This design was run with modified .lib files in place of the original ASAP7 PDK's. Gate delays, capacitances and power were changed (see the excerpt below), so these are not the results of the original ASAP7. The PDK's .lef, .gds and wire RC files are unchanged.

`config.mk`:
```
export PLATFORM = asap7
export DESIGN_NAME = fetch_unit
export DESIGN_NICKNAME = d
export VERILOG_FILES = /design/src/rtl/fetch_unit.sv
export SDC_FILE = /design/constraint.sdc
export NUM_CORES = 1
export LEC_CHECK = 0
export BUFFER_PORTS_ARGS = -buffer_cell BUFx2_ASAP7_75t_R
export CORE_ASPECT_RATIO = 0.8
export CORE_MARGIN = 2
export CORE_UTILIZATION = 64
export CORNER = WC
export CTS_BUF_LIST = BUFx8_ASAP7_75t_R
export CTS_CLUSTER_DIAMETER = 25
export DETAILED_ROUTE_END_ITERATION = 6
export PLACE_DENSITY = 0.95
export SYNTH_ARGS = -nofsm -noshare
export SYNTH_HDL_FRONTEND = slang
export SYNTH_SLANG_ARGS = --single-unit
export WC_NLDM_LIB_FILES = /design/modified/asap7sc7p5t_AO_RVT_SS_nldm_211120.lib /design/modified/asap7sc7p5t_INVBUF_RVT_SS_nldm_220122.lib /design/modified/asap7sc7p5t_OA_RVT_SS_nldm_211120.lib /design/modified/asap7sc7p5t_SIMPLE_RVT_SS_nldm_211120.lib /design/modified/asap7sc7p5t_SEQ_RVT_SS_nldm_220123.lib
```
`constraint.sdc`:
```
# times in ps, capacitances in fF
create_clock -name clk -period 1025 [get_ports clk]
set_clock_uncertainty 5 [all_clocks]
set_input_delay 102.5 -clock clk [delete_from_list [all_inputs] [get_ports clk]]
set_output_delay 102.5 -clock clk [all_outputs]
set_load 0.5 [all_outputs]
```
`src/rtl/fetch_unit.sv`:
```
// rtl/fetch_unit.sv - instruction fetch unit with in-order response buffer and redirect handling
module fetch_unit #(
    parameter logic [31:0] RESET_PC = 32'h0000_0000,
    parameter int          DEPTH    = 2
) (
    input  logic        clk,
    input  logic        reset,
    output logic        imem_req_valid,
    input  logic        imem_req_ready,
    output logic [31:0] imem_addr,
    input  logic        imem_rsp_valid,
    input  logic [31:0] imem_rsp_data,
    input  logic        redirect_valid,
    input  logic [31:0] redirect_pc,
    output logic        instr_valid,
    input  logic        instr_ready,
    output logic [31:0] instruction,
    output logic [31:0] instr_pc
);
    localparam int            CW    = $clog2(DEPTH + 1);
    localparam int            PW    = $clog2(DEPTH);
    localparam logic [CW:0]   LIMIT = (CW + 1)'(DEPTH);
    localparam logic [PW-1:0] LAST  = PW'(DEPTH - 1);

    typedef enum logic [1:0] {S_IDLE, S_FETCH, S_DRAIN} state_t;

    state_t        r_state;
    state_t        w_state_next;
    logic [31:0]   r_fetch_pc;
    logic [31:0]   r_rsp_pc;
    logic [CW-1:0] r_out;
    logic [CW-1:0] r_disc;
    logic [CW-1:0] r_cnt;
    logic [PW-1:0] r_head;
    logic [PW-1:0] r_tail;
    logic [31:0]   r_buf_pc    [DEPTH];
    logic [31:0]   r_buf_instr [DEPTH];

    logic          w_redirect;
    logic          w_rsp;
    logic          w_hs;
    logic          w_push;
    logic          w_pop;
    logic [CW-1:0] w_out_next;
    logic [CW-1:0] w_disc_next;
    logic [31:0]   w_redirect_pc;
    logic [1:0]    w_unused_pc_lsbs;

    function automatic logic [PW-1:0] ptr_inc(input logic [PW-1:0] p);
        return (p == LAST) ? '0 : p + PW'(1);
    endfunction

    assign w_redirect_pc    = {redirect_pc[31:2], 2'b00};
    assign w_unused_pc_lsbs = redirect_pc[1:0];

    // Responses with nothing outstanding are protocol errors and are dropped here.
    assign w_redirect = redirect_valid && (r_state != S_IDLE);
    assign w_rsp      = imem_rsp_valid && (r_out != '0);
    assign w_hs       = imem_req_valid && imem_req_ready;
    assign w_push     = w_rsp && (r_disc == '0) && !w_redirect;
    assign w_pop      = instr_valid && instr_ready && !w_redirect;

    assign imem_req_valid = (r_state == S_FETCH) && !redirect_valid &&
                            (({1'b0, r_out} + {1'b0, r_cnt}) < LIMIT);
    assign imem_addr      = r_fetch_pc;

    assign instr_valid = (r_cnt != '0);
    assign instruction = instr_valid ? r_buf_instr[r_head] : 32'h0;
    assign instr_pc    = instr_valid ? r_buf_pc[r_head]    : 32'h0;

    assign w_out_next = r_out + CW'(w_hs) - CW'(w_rsp);

    // On redirect every request still in flight becomes stale.
    always_comb begin
        w_disc_next = r_disc;
        if (w_redirect) begin
            w_disc_next = r_out - CW'(w_rsp);
        end else if (w_rsp && (r_disc != '0)) begin
            w_disc_next = r_disc - CW'(1);
        end
    end

    always_comb begin
        w_state_next = r_state;
        case (r_state)
            S_IDLE: w_state_next = S_FETCH;
            S_FETCH, S_DRAIN: begin
                if (w_redirect || (r_state == S_DRAIN)) begin
                    w_state_next = (w_disc_next != '0) ? S_DRAIN : S_FETCH;
                end
            end
            default: w_state_next = S_IDLE;
        endcase
    end

    always_ff @(posedge clk or posedge reset) begin
        if (reset) begin
            r_state    <= S_IDLE;
            r_fetch_pc <= RESET_PC;
            r_rsp_pc   <= RESET_PC;
            r_out      <= '0;
            r_disc     <= '0;
            r_cnt      <= '0;
            r_head     <= '0;
            r_tail     <= '0;
        end else begin
            r_state <= w_state_next;
            r_out   <= w_out_next;
            r_disc  <= w_disc_next;
            if (w_redirect) begin
                r_fetch_pc <= w_redirect_pc;
                r_rsp_pc   <= w_redirect_pc;
                r_cnt      <= '0;
                r_head     <= '0;
                r_tail     <= '0;
            end else begin
                if (w_hs) begin
                    r_fetch_pc <= r_fetch_pc + 32'd4;
                end
                if (w_push) begin
                    r_rsp_pc <= r_rsp_pc + 32'd4;
                    r_tail   <= ptr_inc(r_tail);
                end
                if (w_pop) begin
                    r_head <= ptr_inc(r_head);
                end
                r_cnt <= r_cnt + CW'(w_push) - CW'(w_pop);
            end
        end
    end

    always_ff @(posedge clk) begin
        if (w_push) begin
            r_buf_pc[r_tail]    <= r_rsp_pc;
            r_buf_instr[r_tail] <= imem_rsp_data;
        end
    end
endmodule

```
`asap7_excerpts/config.mk`:
```
# From asap7/config.mk (excerpt)
# The design's config.mk overrides what is set with ?=.
export DONT_USE_CELLS          = *x1p*_ASAP7* *xp*_ASAP7*
export DONT_USE_CELLS          += SDF* ICG*
export IO_PLACER_H             ?= M4
export IO_PLACER_V             ?= M5
export MIN_ROUTING_LAYER       ?= M2
export MIN_CLK_ROUTING_LAYER   ?= M4
export MAX_ROUTING_LAYER       ?= M7
```
`asap7_excerpts/tech.lef`:
```
# From asap7/lef/asap7_tech_1x_201209.lef (excerpt)
LAYER M2
  TYPE ROUTING ;
  DIRECTION HORIZONTAL ;
  WIDTH 0.018 ;
  PITCH 0.045 0.036 ;
END M2
LAYER M3
  TYPE ROUTING ;
  DIRECTION VERTICAL ;
  PITCH 0.036 ;
  WIDTH 0.018 ;
END M3
LAYER M4
  TYPE ROUTING ;
  DIRECTION HORIZONTAL ;
  PITCH 0.048 ;
  WIDTH 0.024 ;
END M4
LAYER M5
  TYPE ROUTING ;
  DIRECTION VERTICAL ;
  PITCH 0.048 ;
  WIDTH 0.024 ;
END M5
LAYER M6
  TYPE ROUTING ;
  DIRECTION HORIZONTAL ;
  PITCH 0.064 ;
  WIDTH 0.032 ;
END M6
LAYER M7
  TYPE ROUTING ;
  DIRECTION VERTICAL ;
  PITCH 0.064 ;
  WIDTH 0.032 ;
  TYPE ROUTING ;
  DIRECTION VERTICAL ;
END M7
# From asap7/lef/asap7sc7p5t_28_R_1x_220121a.lef (excerpt)
SITE asap7sc7p5t
  CLASS CORE ;
  SIZE 0.054 BY 0.270 ;
END asap7sc7p5t
```
`asap7_excerpts/setRC.tcl`:
```
# From asap7/setRC.tcl (excerpt)
# kohm/um and fF/um, for estimates until the routed wires are extracted.
set_layer_rc -layer M2 -resistance 4.62311E-02 -capacitance 1.84542E-01
set_layer_rc -layer M3 -resistance 3.63251E-02 -capacitance 1.53955E-01
set_layer_rc -layer M4 -resistance 2.03083E-02 -capacitance 1.89434E-01
set_layer_rc -layer M5 -resistance 1.93005E-02 -capacitance 1.71593E-01
set_layer_rc -layer M6 -resistance 1.18619E-02 -capacitance 1.76146E-01
set_layer_rc -layer M7 -resistance 1.25311E-02 -capacitance 1.47030E-01
set_wire_rc -signal -resistance 3.23151E-02 -capacitance 1.73323E-01
set_wire_rc -clock -resistance 5.13971E-02 -capacitance 1.44549E-01
```
`asap7_excerpts/modified/cells.lib`:
```
/* Modified .lib (not the original ASAP7 values) */
/* An excerpt, not the whole library; the values are the modified ones that the flow read. Cells:
   for some kinds of gate, the type with the most total area after synthesis (run 1). Some cells of
   the worst setup path after layout (run 1) are included. Some of that path's arcs have their delay
   table, with only the index points near the path's slews and loads. Of an arc's conditions, only
   those that set its delay on the path are kept. Further tables are examples, with their first few
   index points only. Units and nominal conditions, the same in each file, are given once. Other
   cells, attributes and tables are omitted. */
/* /design/modified/asap7sc7p5t_AO_RVT_SS_nldm_211120.lib (modified) */
library (asap7sc7p5t_AO_RVT_SS_nldm_211120) {
  delay_model : table_lookup;
  capacitive_load_unit (1,ff);
  leakage_power_unit : "1pW";
  time_unit : "1ps";
  voltage_unit : "1V";
  nom_voltage : 0.63;
  lu_table_template (delay_template_7x7_x1) {
    variable_1 : input_net_transition;
    variable_2 : total_output_net_capacitance;
  }
  power_lut_template (power_template_7x7_x1) {
    variable_1 : input_transition_time;
    variable_2 : total_output_net_capacitance;
  }
  cell (AO21x1_ASAP7_75t_R) {
    area : 0.08748;
    leakage_power () {
      value : 4004.88;
    }
    pin (Y) {
      direction : output;
      function : "(A1 * A2) + (B)";
      internal_power () {
        related_pin : "B";
        when : "(!A1 * !A2)";
        rise_power (power_template_7x7_x1) {
          index_1 ("5, 10, 20");
          index_2 ("0.72, 1.44");
          values ( \
            "0.0503661, 0.0520184", \
            "0.0489072, 0.0506234", \
            "0.0462248, 0.0477432" \
          );
        }
      }
    }
    pin (A1) {
      direction : input;
      capacitance : 0.499071;
      rise_capacitance : 0.499071;
      fall_capacitance : 0.491848;
    }
    pin (A2) {
      direction : input;
      capacitance : 0.512404;
      rise_capacitance : 0.512174;
      fall_capacitance : 0.512404;
    }
    pin (B) {
      direction : input;
      capacitance : 0.513267;
      rise_capacitance : 0.509581;
      fall_capacitance : 0.513267;
    }
  }
  cell (AO21x2_ASAP7_75t_R) {
    area : 0.10206;
    pin (Y) {
      direction : output;
      function : "(A1 * A2) + (B)";
      timing () {
        related_pin : "A2";
        timing_sense : positive_unate;
        timing_type : combinational;
        cell_rise (delay_template_7x7_x1) {
          index_1 ("10, 20");
          index_2 ("1.44, 2.88");
          values ( \
            "27.4674, 32.6309", \
            "30.3664, 35.4612" \
          );
        }
      }
    }
    pin (A1) {
      direction : input;
      capacitance : 0.499504;
      rise_capacitance : 0.499504;
      fall_capacitance : 0.492783;
    }
    pin (A2) {
      direction : input;
      capacitance : 0.513795;
      rise_capacitance : 0.513795;
      fall_capacitance : 0.513695;
    }
    pin (B) {
      direction : input;
      capacitance : 0.514379;
      rise_capacitance : 0.510738;
      fall_capacitance : 0.514379;
    }
  }
}
/* /design/modified/asap7sc7p5t_INVBUF_RVT_SS_nldm_220122.lib (modified) */
library (asap7sc7p5t_INVBUF_RVT_SS_nldm_211120) {
  lu_table_template (delay_template_7x7_x1) {
    variable_1 : input_net_transition;
    variable_2 : total_output_net_capacitance;
  }
  power_lut_template (power_template_7x7_x1) {
    variable_1 : input_transition_time;
    variable_2 : total_output_net_capacitance;
  }
  cell (BUFx2_ASAP7_75t_R) {
    area : 0.0729;
    leakage_power () {
      value : 2583.68;
    }
    pin (Y) {
      direction : output;
      function : "A";
      timing () {
        related_pin : "A";
        timing_sense : positive_unate;
        timing_type : combinational;
        cell_rise (delay_template_7x7_x1) {
          index_1 ("5, 10");
          index_2 ("1.44, 2.88, 5.76");
          values ( \
            "14.8883, 18.1199, 24.0129", \
            "16.0456, 19.2916, 25.1239" \
          );
        }
      }
      internal_power () {
        related_pin : "A";
        rise_power (power_template_7x7_x1) {
          index_1 ("5, 10");
          index_2 ("1.44, 2.88, 5.76");
          values ( \
            "0.0753137, 0.078744, 0.0814286", \
            "0.0742726, 0.077588, 0.0803011" \
          );
        }
      }
    }
    pin (A) {
      direction : input;
      capacitance : 0.54702;
      rise_capacitance : 0.54702;
      fall_capacitance : 0.546885;
    }
  }
  cell (INVx1_ASAP7_75t_R) {
    area : 0.04374;
    leakage_power () {
      value : 1520.39;
    }
    pin (Y) {
      direction : output;
      function : "!A";
      timing () {
        related_pin : "A";
        timing_sense : negative_unate;
        timing_type : combinational;
        cell_rise (delay_template_7x7_x1) {
          index_1 ("5, 10, 20");
          index_2 ("0.72, 1.44, 2.88");
          values ( \
            "9.14115, 13.4534, 21.9684", \
            "10.7691, 15.1111, 23.6358", \
            "13.9932, 18.4265, 26.9704" \
          );
        }
      }
    }
    pin (A) {
      direction : input;
      capacitance : 0.486163;
      rise_capacitance : 0.486163;
      fall_capacitance : 0.485614;
    }
  }
}
/* /design/modified/asap7sc7p5t_OA_RVT_SS_nldm_211120.lib (modified) */
library (asap7sc7p5t_OA_RVT_SS_nldm_211120) {
  lu_table_template (delay_template_7x7_x1) {
    variable_1 : input_net_transition;
    variable_2 : total_output_net_capacitance;
  }
  cell (OA211x2_ASAP7_75t_R) {
    area : 0.11664;
    leakage_power () {
      value : 6375;
    }
    pin (Y) {
      direction : output;
      function : "(A1 * B * C) + (A2 * B * C)";
      timing () {
        related_pin : "A1";
        timing_sense : positive_unate;
        timing_type : combinational;
        cell_rise (delay_template_7x7_x1) {
          index_1 ("5, 10");
          index_2 ("1.44, 2.88");
          values ( \
            "34.0505, 39.9226", \
            "35.2993, 41.1569" \
          );
        }
      }
    }
    pin (A1) {
      direction : input;
      capacitance : 0.398216;
      rise_capacitance : 0.396048;
      fall_capacitance : 0.398216;
    }
    pin (A2) {
      direction : input;
      capacitance : 0.423635;
      rise_capacitance : 0.423635;
      fall_capacitance : 0.423239;
    }
    pin (B) {
      direction : input;
      capacitance : 0.321149;
      rise_capacitance : 0.321149;
      fall_capacitance : 0.316743;
    }
    pin (C) {
      direction : input;
      capacitance : 0.330137;
      rise_capacitance : 0.330137;
      fall_capacitance : 0.324077;
    }
  }
}
/* /design/modified/asap7sc7p5t_SIMPLE_RVT_SS_nldm_211120.lib (modified) */
library (asap7sc7p5t_SIMPLE_RVT_SS_nldm_211120) {
  lu_table_template (delay_template_7x7_x1) {
    variable_1 : input_net_transition;
    variable_2 : total_output_net_capacitance;
  }
  cell (AND2x2_ASAP7_75t_R) {
    area : 0.08748;
    leakage_power () {
      value : 5894.58;
    }
    pin (Y) {
      direction : output;
      function : "(A * B)";
      timing () {
        related_pin : "A";
        timing_sense : positive_unate;
        timing_type : combinational;
        cell_rise (delay_template_7x7_x1) {
          index_1 ("5, 10, 20");
          index_2 ("1.44, 2.88, 5.76");
          values ( \
            "31.7314, 38.0939, 49.3002", \
            "33.3304, 39.6898, 50.9039", \
            "36.268, 42.6075, 53.8181" \
          );
        }
      }
    }
    pin (A) {
      direction : input;
      capacitance : 0.380372;
      rise_capacitance : 0.380372;
      fall_capacitance : 0.371581;
    }
    pin (B) {
      direction : input;
      capacitance : 0.41683;
      rise_capacitance : 0.416405;
      fall_capacitance : 0.41683;
    }
  }
  cell (NAND2x1_ASAP7_75t_R) {
    area : 0.08748;
    leakage_power () {
      value : 2549.75;
    }
    pin (Y) {
      direction : output;
      function : "(!A) + (!B)";
      timing () {
        related_pin : "A";
        timing_sense : negative_unate;
        timing_type : combinational;
        cell_rise (delay_template_7x7_x1) {
          index_1 ("5, 10");
          index_2 ("0.72, 1.44, 2.88");
          values ( \
            "13.1337, 17.2982, 25.4518", \
            "14.5763, 18.7766, 26.964" \
          );
        }
      }
    }
    pin (A) {
      direction : input;
      capacitance : 1.05438;
      rise_capacitance : 1.05438;
      fall_capacitance : 1.01736;
    }
    pin (B) {
      direction : input;
      capacitance : 1.05387;
      rise_capacitance : 1.05376;
      fall_capacitance : 1.05387;
    }
  }
  cell (NOR2x1_ASAP7_75t_R) {
    area : 0.08748;
    leakage_power () {
      value : 3313.7;
    }
    pin (Y) {
      direction : output;
      function : "(!A * !B)";
      timing () {
        related_pin : "A";
        timing_sense : negative_unate;
        timing_type : combinational;
        cell_rise (delay_template_7x7_x1) {
          index_1 ("5, 10");
          index_2 ("0.72, 1.44, 2.88");
          values ( \
            "11.5741, 15.4337, 23.0686", \
            "12.9287, 16.817, 24.4833" \
          );
        }
      }
    }
    pin (A) {
      direction : input;
      capacitance : 1.08124;
      rise_capacitance : 1.05006;
      fall_capacitance : 1.08124;
    }
    pin (B) {
      direction : input;
      capacitance : 1.099;
      rise_capacitance : 1.099;
      fall_capacitance : 1.09702;
    }
  }
  cell (OR3x1_ASAP7_75t_R) {
    area : 0.08748;
    leakage_power () {
      value : 2872.16;
    }
    pin (Y) {
      direction : output;
      function : "(A) + (B) + (C)";
    }
    pin (A) {
      direction : input;
      capacitance : 0.626064;
      rise_capacitance : 0.626064;
      fall_capacitance : 0.62522;
    }
    pin (B) {
      direction : input;
      capacitance : 0.582429;
      rise_capacitance : 0.574912;
      fall_capacitance : 0.582429;
    }
    pin (C) {
      direction : input;
      capacitance : 0.583023;
      rise_capacitance : 0.572839;
      fall_capacitance : 0.583023;
    }
  }
  cell (OR4x2_ASAP7_75t_R) {
    area : 0.11664;
    pin (Y) {
      direction : output;
      function : "(A) + (B) + (C) + (D)";
      timing () {
        related_pin : "D";
        timing_sense : positive_unate;
        timing_type : combinational;
        cell_fall (delay_template_7x7_x1) {
          index_1 ("20, 40, 80");
          index_2 ("1.44, 2.88, 5.76");
          values ( \
            "73.4772, 80.8113, 92.2387", \
            "76.6052, 83.9316, 95.3649", \
            "82.3761, 89.707, 101.082" \
          );
        }
      }
    }
    pin (A) {
      direction : input;
      capacitance : 0.629742;
      rise_capacitance : 0.629742;
      fall_capacitance : 0.626474;
    }
    pin (B) {
      direction : input;
      capacitance : 0.578856;
      rise_capacitance : 0.572285;
      fall_capacitance : 0.578856;
    }
    pin (C) {
      direction : input;
      capacitance : 0.576151;
      rise_capacitance : 0.568403;
      fall_capacitance : 0.576151;
    }
    pin (D) {
      direction : input;
      capacitance : 0.596545;
      rise_capacitance : 0.585892;
      fall_capacitance : 0.596545;
    }
  }
  cell (OR5x2_ASAP7_75t_R) {
    area : 0.13122;
    pin (Y) {
      direction : output;
      function : "(A) + (B) + (C) + (D) + (E)";
      timing () {
        related_pin : "C";
        timing_sense : positive_unate;
        timing_type : combinational;
        cell_fall (delay_template_7x7_x1) {
          index_1 ("40, 80");
          index_2 ("2.88, 5.76");
          values ( \
            "97.707, 110.305", \
            "104.304, 116.846" \
          );
        }
      }
    }
    pin (A) {
      direction : input;
      capacitance : 0.549911;
      rise_capacitance : 0.549911;
      fall_capacitance : 0.541912;
    }
    pin (B) {
      direction : input;
      capacitance : 0.492563;
      rise_capacitance : 0.488492;
      fall_capacitance : 0.492563;
    }
    pin (C) {
      direction : input;
      capacitance : 0.49068;
      rise_capacitance : 0.484312;
      fall_capacitance : 0.49068;
    }
    pin (D) {
      direction : input;
      capacitance : 0.493352;
      rise_capacitance : 0.484791;
      fall_capacitance : 0.493352;
    }
    pin (E) {
      direction : input;
      capacitance : 0.536394;
      rise_capacitance : 0.525128;
      fall_capacitance : 0.536394;
    }
  }
  cell (TIEHIx1_ASAP7_75t_R) {
    area : 0.04374;
    leakage_power () {
      value : 2.86644;
    }
    pin (H) {
      direction : output;
      function : "1";
    }
  }
  cell (XNOR2x2_ASAP7_75t_R) {
    area : 0.16038;
    leakage_power () {
      value : 7445.51;
    }
    pin (Y) {
      direction : output;
      function : "(A * B) + (!A * !B)";
    }
    pin (A) {
      direction : input;
      capacitance : 0.84806;
      rise_capacitance : 0.847294;
      fall_capacitance : 0.84806;
    }
    pin (B) {
      direction : input;
      capacitance : 0.807264;
      rise_capacitance : 0.807264;
      fall_capacitance : 0.727229;
    }
  }
  cell (XOR2x2_ASAP7_75t_R) {
    area : 0.16038;
    pin (Y) {
      direction : output;
      function : "(A * !B) + (!A * B)";
      timing () {
        related_pin : "B";
        timing_sense : negative_unate;
        timing_type : combinational;
        when : "A";
        cell_rise (delay_template_7x7_x1) {
          index_1 ("20, 40");
          index_2 ("1.44, 2.88");
          values ( \
            "42.6334, 47.4198", \
            "47.9466, 52.7199" \
          );
        }
      }
    }
    pin (A) {
      direction : input;
      capacitance : 0.79642;
      rise_capacitance : 0.736497;
      fall_capacitance : 0.79642;
    }
    pin (B) {
      direction : input;
      capacitance : 0.847087;
      rise_capacitance : 0.847087;
      fall_capacitance : 0.839563;
    }
  }
}
/* /design/modified/asap7sc7p5t_SEQ_RVT_SS_nldm_220123.lib (modified) */
library (asap7sc7p5t_SEQ_RVT_SS_nldm_220123) {
  lu_table_template (delay_template_7x7) {
    variable_1 : input_net_transition;
    variable_2 : total_output_net_capacitance;
  }
  power_lut_template (passive_power_template_7x1) {
    variable_1 : input_transition_time;
  }
  cell (DFFASRHQNx1_ASAP7_75t_R) {
    area : 0.37908;
    pin (QN) {
      direction : output;
      function : "IQN";
      timing () {
        related_pin : "CLK";
        timing_sense : non_unate;
        timing_type : rising_edge;
        cell_fall (delay_template_7x7) {
          index_1 ("20, 40, 80");
          index_2 ("5.76, 11.52");
          values ( \
            "90.9846, 113.862", \
            "95.8146, 118.716", \
            "103.566, 126.472" \
          );
        }
      }
    }
    pin (CLK) {
      direction : input;
      capacitance : 0.520778;
      rise_capacitance : 0.520778;
      fall_capacitance : 0.520075;
    }
    pin (D) {
      direction : input;
      capacitance : 0.633373;
      rise_capacitance : 0.633373;
      fall_capacitance : 0.626032;
    }
    pin (RESETN) {
      direction : input;
      capacitance : 0.84483;
      rise_capacitance : 0.84483;
      fall_capacitance : 0.841279;
    }
    pin (SETN) {
      direction : input;
      capacitance : 1.23169;
      rise_capacitance : 1.23169;
      fall_capacitance : 1.23108;
    }
    ff (IQN,IQNN) {
      clear : "!SETN";
      clocked_on : "CLK";
      next_state : "!D";
      preset : "!RESETN";
    }
  }
  cell (DFFHQNx1_ASAP7_75t_R) {
    area : 0.2916;
    leakage_power () {
      value : 6579.82;
    }
    pin (QN) {
      direction : output;
      function : "IQN";
    }
    pin (CLK) {
      direction : input;
      capacitance : 0.535966;
      rise_capacitance : 0.53588;
      fall_capacitance : 0.535966;
      internal_power () {
        when : "(!D * !QN)";
        fall_power (passive_power_template_7x1) {
          index_1 ("5, 10");
          values ( \
            "0.406172, 0.404279" \
          );
        }
      }
    }
    pin (D) {
      direction : input;
      capacitance : 0.629671;
      rise_capacitance : 0.629671;
      fall_capacitance : 0.622388;
    }
    ff (IQN,IQNN) {
      clocked_on : "CLK";
      next_state : "!D";
    }
  }
}
```
# results with the modified .lib
; The excerpt's cells in the synthesized netlist (run 1)
[synth_cell_usage]
columns = cell_type, count, area_um2
row1 = DFFHQNx1, 124, 36.158
row2 = DFFASRHQNx1, 70, 26.536
row3 = AO21x1, 115, 10.060
row4 = BUFx2, 134, 9.769
row5 = NAND2x1, 102, 8.923
row6 = OA211x2, 64, 7.465
row7 = AND2x2, 75, 6.561
row8 = INVx1, 102, 4.461
row9 = XNOR2x2, 27, 4.330
row10 = XOR2x2, 20, 3.208
row11 = NOR2x1, 35, 3.062
row12 = OR3x1, 32, 2.799
row13 = OR4x2, 4, 0.467
row14 = OR5x2, 2, 0.262
row15 = AO21x2, 1, 0.102
row16 = TIEHIx1, 1, 0.044
row17 = other types (13), 181, 18.779
row18 = all cells, 1089, 142.986

; Slew, load and delay along the final worst setup path (run 1)
; Loads are pin plus wire capacitance. Wire resistance can move a delay away from a plain table lookup.
[layout_launch]
kind = reg2reg
launch_clock_arrival_ps = 56.0
[layout_arcs]
columns = cell_type, pins, edge_in_out, input_wire_delay_ps, input_transition_ps, fanout, output_load_fF, arc_delay_ps
row1 = DFFASRHQNx1, CLK to QN, rise to fall, 0.0, 20.5, 7, 6.16, 92.5
row2 = OR5x1, A to Y, fall to fall, 0.5, 65.0, 2, 1.62, 79.5
row3 = OR4x2, D to Y, fall to fall, 0.2, 36.6, 6, 4.68, 90.3
row4 = OR5x2, C to Y, fall to fall, 0.7, 47.3, 6, 5.40, 109.2
row5 = OR5x1, E to Y, fall to fall, 1.5, 56.6, 2, 1.47, 86.2
row6 = XOR2x2, B to Y, fall to rise, 0.1, 34.8, 1, 0.94, 44.9
row7 = AO21x2, A2 to Y, rise to rise, 0.1, 13.3, 1, 0.69, 25.7
[layout_path_end]
arrival_time_ps = 587.4
t_required_ps = 1054.1
path_slack_ps = 466.7

# results with the modified .lib
==> results.ini, run 1 <==
[status]
status=complete, no violations

[synth]
synth.cell_area_sq_um=143
synth_top_area_frac=0.253
yosysSeqAreaShare=0.438
synth_cell_types=29
ys_warn_count=1
ys_seq_elements=194
synthTopCellsByArea=DFFHQNx1 25%, DFFASRHQNx1 19%, AO21x1 7.0%
yosysTopAreaCell=DFFHQNx1
synth_area_per_cell_sq_um=0.131
synthCells=1089

[routing]
drt_iter0_drc=283
post-route-drc-count=0
ant_nets=0
routed_via_density=7.40
drt-total-wl_mm=2.92
wl_per_cell_um=2.20
via_count=9828
drtPass1Iterations=4

[grt]
grt_overflow_total=0
grt_max_degree=125
grt_first_pass_wirelength_mm=4.52
grt_usage=0.0962
grt_pass1_vias=8874

[finish]
drive_gt1_frac=0.368
final_cell_mix=170 x BUFx2, 124 x DFFHQNx1, 115 x AO21x1
seq_area_sq_um=62.7
multi_input_area_sq_um=66.0
nFillCells=1000
diodes=0
finalNetCount=1290
fin_cells=1329
syn_to_final_growth_pct=10.9
layout_commonest_cell=BUFx2

[timing]
min_period_over_period=0.545
max_slew_margin=0.385
whs_ps=52.3
period_needed_ps=558
setup_viol=0
slew_viol_final=0
final.setup.worst_slack_ps=467
rsz0062_at_grt=no
timing.setup.tns_ps=0
tightest_slew_ps=197
fmax_mhz=1790
final_hold_viol_count=0

[critical_path]
reg2reg_setup_slack_ps=467
worstSetupStartpointType=register
worst_ep_arrival_time_ps=587
path_delay_family=simple AND/OR/NAND/NOR gates
worstSetupPathType=reg2reg
cp_max_fo=7
r2r_cells=6
crit_top_cell=OR5x1
worst-path-buf-inv=0
crit_required_ps=1054
slowest_stage=OR5x2
endpoint_kind=register
path_depth=6
path_cells=OR5x1 -> OR4x2 -> OR5x2 -> OR5x1 -> XOR2x2 -> AO21x2
max_stage_delay_ps=109

[run]
cap_violations=0

[worst_hold_path]
min_path_type=reg2reg
hold_depth=1

[floorplan]
die_y_um=17.4
row_count=48
start_util=0.663
die_x_um=20.7
pin_count=168
die_area_sq_um=360
fp.coreArea_sq_um=216

[cts]
root_buffer=BUFx8
clkTransAtPathRegs_ps=21
clkSinkCount=194
cts_setup_buffers=0
h-tree-depth=4
max-clock-path-buffers=2
clock_latency_ps=57
tritoncts=done
cts_buffers=17
hold_buffers=0
post_cts_resized=0

[pwr]
total_power_mw=0.698
p_leak_nw=3910
p_per_area_nw_per_um2=4400
vdd_drop_max_mv=2.51

[placed_design]
port_buffers=161
place_inst=1296
dp_hpwl_mm=2.08
dp_slack_ps=475
routabilityCongestion=0.581

==> state kept, by name (all words and copies together) (netlist names) <==
name	cells
r_buf_instr	64
r_buf_pc	60
r_tail	1
r_out	2
r_cnt	2
imem_addr	30
r_rsp_pc	30
r_state	2
r_head	1
r_disc	2
==> through the flow <==
stage,utilization,area (sq um)
2_1_floorplan,-,146
3_3_place_gp,0.705,152
3_5_place_dp,0.705,152
4_1_cts,0.734,158
5_1_grt,0.736,159
6_report,0.736,159
==> worst paths after layout <==
kind                                 start         endpoint
setup / recovery               r_rsp_pc[8]     r_rsp_pc[29]
hold / removal             r_buf_pc[0][11]  r_buf_pc[0][11]
max in group asynchronous            reset      r_rsp_pc[3]
min in group asynchronous            reset    imem_addr[24]
hold reg to reg            r_buf_pc[0][11]  r_buf_pc[0][11]
setup reg to reg               r_rsp_pc[8]     r_rsp_pc[29]
==> layer usage <==
metal / GRT usage / wire length (um) / share of wire
M6: 0 / 2 / 0.00068
M4: 0.0398 / 409 / 0.14
M2: 0.209 / 953 / 0.33
M3: 0.192 / 1420 / 0.49
M5: 0.0294 / 137 / 0.047
M7: 0 / 0 / 0
==> final cells by class <==
| cell class | count | share of cell area |
|---|---|---|
| well taps | 96 | 0.0177 |
| flip-flops and latches | 194 | 0.395 |
| clock buffers | 17 | 0.0188 |
| repair buffers | 174 | 0.0831 |
| multi-input cells | 657 | 0.416 |
| clock inverters | 15 | 0.0202 |
| inverters | 102 | 0.0283 |
| tie cells | 74 | 0.0204 |
==> synth_stat cells, drive strengths merged <==
master,instances
AO21,116
OR5,11
BUF,134
XOR2,20
AO31,1
DFFASRHQN,70
AO221,2
OA21,38
OAI21,17
AOI21,30
INV,102
XNOR2,27
OR4,23
AND2,75
TIELO,1
DFFHQN,124
NAND2,102
OR2,14
NAND3,2
NOR2,36
AND3,43
TIEHI,1
OR3,32
OA211,64
AND4,4
==> power breakdown <==
group	total [mW]	switching, mW	internal (mW)	leakage [nW]
registers	0.335	0.0663	0.267	1110
logic	0.247	0.135	0.110	2630
clock network	0.116	0.0810	0.0348	172
==> cell families after synthesis <==
family | Yosys count | share of synthesized area
compound gates | 268 | 0.192
flops | 194 | 0.438
other cells | 2 | 0.000612
simple gates | 342 | 0.216
xor+xnor | 47 | 0.0527
buf+inv | 236 | 0.0995
Note: power is estimated with default switching activity, not from simulation.
==> run 2, diff against run 1 <==
- CORE_UTILIZATION: 64 -> 54
- PLACE_DENSITY: 0.95 -> 0.88
- clock period: 1025 -> 490 ps (I/O delays scaled with it)
# results with the modified .lib
==> results.ini, run 2 (synthesis gave the netlist of run 1 again) <==
[worst_hold_path]
min_path_type=in2reg  ; was reg2reg

[floorplan]
die_area_sq_um=412  ; was 360 sq um
fp.coreArea_sq_um=259  ; was 216 sq um
pin_count=168  ; unchanged
row_count=53  ; was 48
die_x_um=22.2  ; was 20.7 um
die_y_um=18.6  ; was 17.4 um
start_util=0.552  ; was 0.663

[critical_path]
reg2reg_to=r_rsp_pc[29]  ; unchanged
reg2reg_setup_slack_ps=-3  ; was 467 ps
path_cells=OR5x1 -> OR4x2 -> OR5x2 -> OR5x1 -> XOR2x2 -> AO21x2  ; unchanged
worstSetupStartpointType=register  ; unchanged
r2r_cells=6  ; unchanged
slowest_stage=OR5x2  ; unchanged
worstSetupPathType=reg2reg  ; unchanged
critPathCapture=r_rsp_pc[29]  ; unchanged
crit_top_cell=OR5x1  ; unchanged
r2r-start=r_rsp_pc[12]  ; was r_rsp_pc[8]
max_stage_delay_ps=100  ; was 109 ps
cp_max_fo=4  ; was 7
worst_ep_arrival_time_ps=522  ; was 587 ps
endpoint_kind=register  ; unchanged
crit_required_ps=519  ; was 1054 ps
crit_start=r_rsp_pc[12]  ; was r_rsp_pc[8]

[cts]
root_buffer=BUFx8  ; unchanged
cts_setup_buffers=0  ; unchanged
h-tree-depth=4  ; unchanged
max-clock-path-buffers=2  ; unchanged
cts_buffers=17  ; unchanged
clkSinkCount=194  ; unchanged
clkTransAtPathRegs_ps=25  ; was 21 ps
clock_latency_ps=58  ; was 57 ps
hold_buffers=0  ; unchanged
tritoncts=done  ; unchanged

[grt]
grt_max_degree=126  ; was 125
grt_pass1_vias=8866  ; was 8874
grt_first_pass_wirelength_mm=4.61  ; was 4.52 mm
grt_usage=0.0864  ; was 0.0962
grt_overflow_total=0  ; unchanged

[finish]
diodes=0  ; unchanged
final_cell_mix=200 x BUFx2, 124 x DFFHQNx1, 115 x AO21x1  ; was 170 x BUFx2, 124 x DFFHQNx1, 115 x AO21x1
reg.largest.list=r_buf_instr (64), r_buf_pc (60)  ; unchanged
largest-register=r_buf_instr  ; unchanged
largest_reg_flops=64  ; unchanged
layout_commonest_cell=BUFx2  ; unchanged
drive_gt1_frac=0.385  ; was 0.368
nFillCells=1295  ; was 1000
finalNetCount=1324  ; was 1290
fin_util=0.627  ; was 0.736
syn_to_final_growth_pct=13.6  ; was 10.9%

[timing]
fmax_mhz=2030  ; was 1790 MHz
setup_viol=2  ; was 0
final.setup.worst_slack_ps=-3.23  ; was 467 ps
slew_viol_final=0  ; unchanged
whs_ps=11.9  ; was 52.3 ps
final_hold_viol_count=0  ; unchanged
min_period_over_period=1.01  ; was 0.545
tightest_slew_ps=231  ; was 197 ps
rsz0062_at_grt=yes  ; was no
max_slew_margin=0.277  ; was 0.385
period_needed_ps=493  ; was 558 ps

[placed_design]
port_buffers=161  ; unchanged
dp_hpwl_mm=2.16  ; was 2.08 mm
dp_slack_ps=-8.50  ; was 475 ps
routabilityCongestion=0.588  ; was 0.581

[pwr]
power.internal_mw=0.872  ; was 0.412 mW
vdd_drop_max_mv=2.71  ; was 2.51 mV
p_sw_frac=0.404  ; about the same
sequentialPowerShare=0.460  ; was 0.480
clkPwrFrac=0.167  ; was 0.166
p_comb_frac=0.374  ; was 0.354
switchingPower_mw=0.594  ; was 0.282 mW
p_leak_nw=3970  ; was 3910 nW
p_per_area_nw_per_um2=9060  ; was 4400 nW/um^2

[routing]
post-route-drc-count=0  ; unchanged
ant_nets=0  ; unchanged
drtPass1Iterations=4  ; unchanged
drt-total-wl_mm=2.98  ; was 2.92 mm
drt_iter0_drc=214  ; was 283
wl_m4_um=408  ; was 409 um
wl_m3_mm=1.28  ; was 1.42 mm
m2_length_mm=1.14  ; was 953 um
routed_via_density=7.21  ; was 7.40
wl_per_cell_um=2.17  ; was 2.20 um
via_count=9902  ; was 9828

[status]
status=finished with violations  ; was complete, no violations
violations=negative setup slack

[run]
cap_violations=0  ; unchanged

## run 2: cell types whose count changed in the layout (fill, tap and decap cells not counted), sizes merged
cell / delta
BUF: +34
CKINVDC: +4
INV: -4
## run 2: cell type report
class	instances	area [sq um]	area share
Clock inverter	15	4.05	0.0250
Inverter	102	4.49	0.0277
Tap cell	106	3.09	0.0190
Multi-Input combinational cell	657	66.0	0.406
Sequential cell	194	62.7	0.386
Tie cell	74	3.24	0.0199
Clock buffer	17	2.97	0.0183
Timing Repair Buffer	208	15.8	0.0975
## run 2: stage by stage
stage | cells | cell area, sq um | power [mW] | setup TNS, ps
floorplan | 1161 | 146 | 1.13 | -73.6
global placement | 1340 | 155 | 1.22 | -3.35
detailed placement | 1340 | 155 | 1.23 | -14.6
CTS | 1372 | 162 | 1.47 | -7.92
global route | 1373 | 162 | 1.53 | -33.8
finish | 1373 | 162 | 1.47 | -4.13
## run 2: timing repair
| action | CTS | global route |
|---|---|---|
| pin swaps | 4 | 7 |
| resized for setup | 0 | 1 |
| endpoints found under the setup margin | 5 | 9 |
## run 2: routing by layer
layer	GRT usage	part of all wire	vias to the layer above
M1	-	-	3797
M2	0.213	0.38	5258
M3	0.154	0.43	719
M4	0.0332	0.14	126
M5	0.0269	0.048	2
M6	0	0.00067	0
M7	0	0	-
## run 2: worst max-delay path, delay by kind of cell, from the launching register on
family | cells | cell delay (ps)
AND/OR/NAND/NOR | 4 | 332
flip-flops | 1 | 66
XOR/XNOR | 1 | 43
AO/OA/AOI/OAI | 1 | 26
## run 2: power by group through the flow
stage,clock network [mW],logic [mW],registers [mW]
global placement,0,0.537,0.680
global route,0.258,0.589,0.685
floorplan,0,0.442,0.683
detailed placement,0,0.547,0.684
finish,0.245,0.550,0.676
CTS,0.248,0.550,0.676
## run 2: worst min path at each step
stage | start | end | slack (ps) | cells after the start
2_1_floorplan | r_buf_pc[0][10] | r_buf_pc[0][10] | 51 | 1
3_3_place_gp | r_buf_pc[0][27] | r_buf_pc[0][27] | 52 | 1
3_5_place_dp | r_buf_pc[0][13] | r_buf_pc[0][13] | 53 | 1
4_1_cts | imem_rsp_data[19] | r_buf_instr[0][19] | 12 | 2
5_1_grt | imem_rsp_data[19] | r_buf_instr[0][19] | 8 | 2
6_report | imem_rsp_data[19] | r_buf_instr[0][19] | 12 | 2
==> run 3, diff against run 2 <==
- CELL_PAD_IN_SITES_DETAIL_PLACEMENT: not set -> 1
- CELL_PAD_IN_SITES_GLOBAL_PLACEMENT: not set -> 1
- CORE_UTILIZATION: 54 -> 42
- PLACE_DENSITY: 0.88 -> 0.86
# results with the modified .lib
==> results.ini, run 3 (synthesis gave the netlist of run 1 again) <==
[finish]
fin_cells=1388  ; was 1373
syn_to_final_growth_pct=12.9  ; was 13.6%
final_cell_mix=199 x BUFx2, 124 x DFFHQNx1, 115 x AO21x1  ; was 200 x BUFx2, 124 x DFFHQNx1, 115 x AO21x1
finalNetCount=1326  ; was 1324
largest-register=r_buf_instr  ; unchanged
largest_reg_flops=64  ; unchanged
diodes=0  ; unchanged
drive_gt1_frac=0.384  ; was 0.385
layout_commonest_cell=BUFx2  ; unchanged
fin_util=0.484  ; was 0.627
reg.largest.list=r_buf_instr (64), r_buf_pc (60)  ; unchanged

[status]
status=complete, no violations  ; was finished with violations

[pwr]
vdd_drop_max_mv=2.60  ; was 2.71 mV
p_leak_nw=3940  ; was 3970 nW
p_per_area_nw_per_um2=8980  ; was 9060 nW/um^2

[floorplan]
die_area_sq_um=505  ; was 412 sq um
pin_count=168  ; unchanged
fp.coreArea_sq_um=333  ; was 259 sq um
die_y_um=20.5  ; was 18.6 um
die_x_um=24.6  ; was 22.2 um
row_count=60  ; was 53
start_util=0.429  ; was 0.552

[critical_path]
r2r_cells=7  ; was 6
path_cells=OR5x1 -> OR4x2 -> OR5x2 -> BUFx3 -> OR3x1 -> XOR2x2 -> AO21x1  ; was OR5x1 -> OR4x2 -> OR5x2 -> OR5x1 -> XOR2x2 -> AO21x2
path_delay_family=simple AND/OR/NAND/NOR gates  ; unchanged
slowest_stage=OR5x2  ; unchanged
worst_ep_arrival_time_ps=517  ; was 522 ps
max_stage_delay_ps=95  ; was 100 ps
path_depth=7  ; was 6
crit_required_ps=521  ; was 519 ps
cp_max_fo=4  ; unchanged
endpoint_kind=register  ; unchanged
worstSetupStartpointType=register  ; unchanged
worstSetupPathType=reg2reg  ; unchanged
worst-path-buf-inv=1  ; was 0

[routing]
drt-total-wl_mm=3.24  ; was 2.98 mm
routed_via_density=7.16  ; was 7.21
via_count=9939  ; was 9902
post-route-drc-count=0  ; unchanged
wl_per_cell_um=2.34  ; was 2.17 um
drtPass1Iterations=6  ; was 4
ant_nets=0  ; unchanged
drt_iter0_drc=256  ; was 214

[placed_design]
port_buffers=161  ; unchanged
dp_slack_ps=-4.49  ; was -8.50 ps
dp_hpwl_mm=2.36  ; was 2.16 mm
routabilityCongestion=0.567  ; was 0.588
place_inst=1357  ; was 1340

[cts]
root_buffer=BUFx8  ; unchanged
cts_buffers=17  ; unchanged
h-tree-depth=4  ; unchanged
clock_latency_ps=59  ; was 58 ps
tritoncts=done  ; unchanged
clkSinkCount=194  ; unchanged
max-clock-path-buffers=2  ; unchanged
cts_setup_buffers=0  ; unchanged
clkTransAtPathRegs_ps=23  ; was 25 ps

[timing]
fmax_mhz=2060  ; was 2030 MHz
min_period_over_period=0.992  ; was 1.01
rsz0062_at_grt=yes  ; unchanged
slew_viol_final=0  ; unchanged
max_slew_margin=0.378  ; was 0.277
tightest_slew_ps=199  ; was 231 ps
setup_viol=0  ; was 2
final_hold_viol_count=0  ; unchanged
timing.setup.tns_ps=0  ; was -4.13 ps
final.setup.worst_slack_ps=4.11  ; was -3.23 ps
period_needed_ps=486  ; was 493 ps

[run]
cap_violations=0  ; unchanged

[grt]
grt_usage=0.0769  ; was 0.0864
grt_overflow_total=0  ; unchanged
grt_max_degree=95  ; was 126
grt_first_pass_wirelength_mm=5.00  ; was 4.61 mm
grt_pass1_vias=9256  ; was 8866

[worst_hold_path]
hold_depth=2  ; unchanged
min_path_type=in2reg  ; unchanged

[run 3: worst paths after layout]
path	slack, ps	startpoint	to
setup / recovery	4	r_rsp_pc[12]	r_rsp_pc[27]
hold / removal	12	imem_rsp_data[9]	r_buf_instr[0][9]
setup reg to reg	4	r_rsp_pc[12]	r_rsp_pc[27]
hold reg to reg	52	r_buf_pc[0][24]	r_buf_pc[0][24]
max in group asynchronous	337	reset	imem_addr[30]
min in group asynchronous	14	reset	imem_addr[10]
[run 3: routing by layer]
layer,global-route usage,vias up,routed length [um]
M1,-,3800,-
M7,0,-,0
M6,0,0,0
M5,0.0252,0,167
M2,0.184,5441,1290
M4,0.0308,128,360
M3,0.139,570,1420
[run 3: worst register-to-register path, stage by stage, from the launching register on]
cell	delay [ps]
DFFASRHQNx1	64
OR5x1	82
OR4x2	75
OR5x2	95
BUFx3	24
OR3x1	51
XOR2x2	43
AO21x1	26
[run 3: report_power, final]
| group | internal, mW | leakage, nW | switching (mW) |
|---|---|---|---|
| registers | 0.559 | 1110 | 0.121 |
| logic | 0.238 | 2690 | 0.307 |
| clock network | 0.0662 | 134 | 0.154 |
[run 3: metrics by stage]
step | hold WS [ps] | total power, mW | instance area, sq um
floorplan | 50.9 | 1.13 | 146
global placement | 52.3 | 1.23 | 156
detailed placement | 52.9 | 1.24 | 156
CTS | 12.2 | 1.46 | 161
global route | 9.31 | 1.52 | 161
finish | 12.3 | 1.45 | 161
[run 3: what timing repair did]
item	in CTS	in global routing
setup endpoints to repair	3	3
resized for setup	0	1
pin swaps	2	1
endpoints found under the hold margin	0	0
gates cloned	0	0
hold buffers	0	0
[run 3: final cells by class]
class	count	area, sq um
sequential	194	62.7
clock inverter	13	2.55
timing repair buffer	210	15.9
inverter	102	4.49
tap	120	3.50
multi-input combinational	657	66.0
clock buffer	18	3.15
fill	2212	172
tie	74	3.24
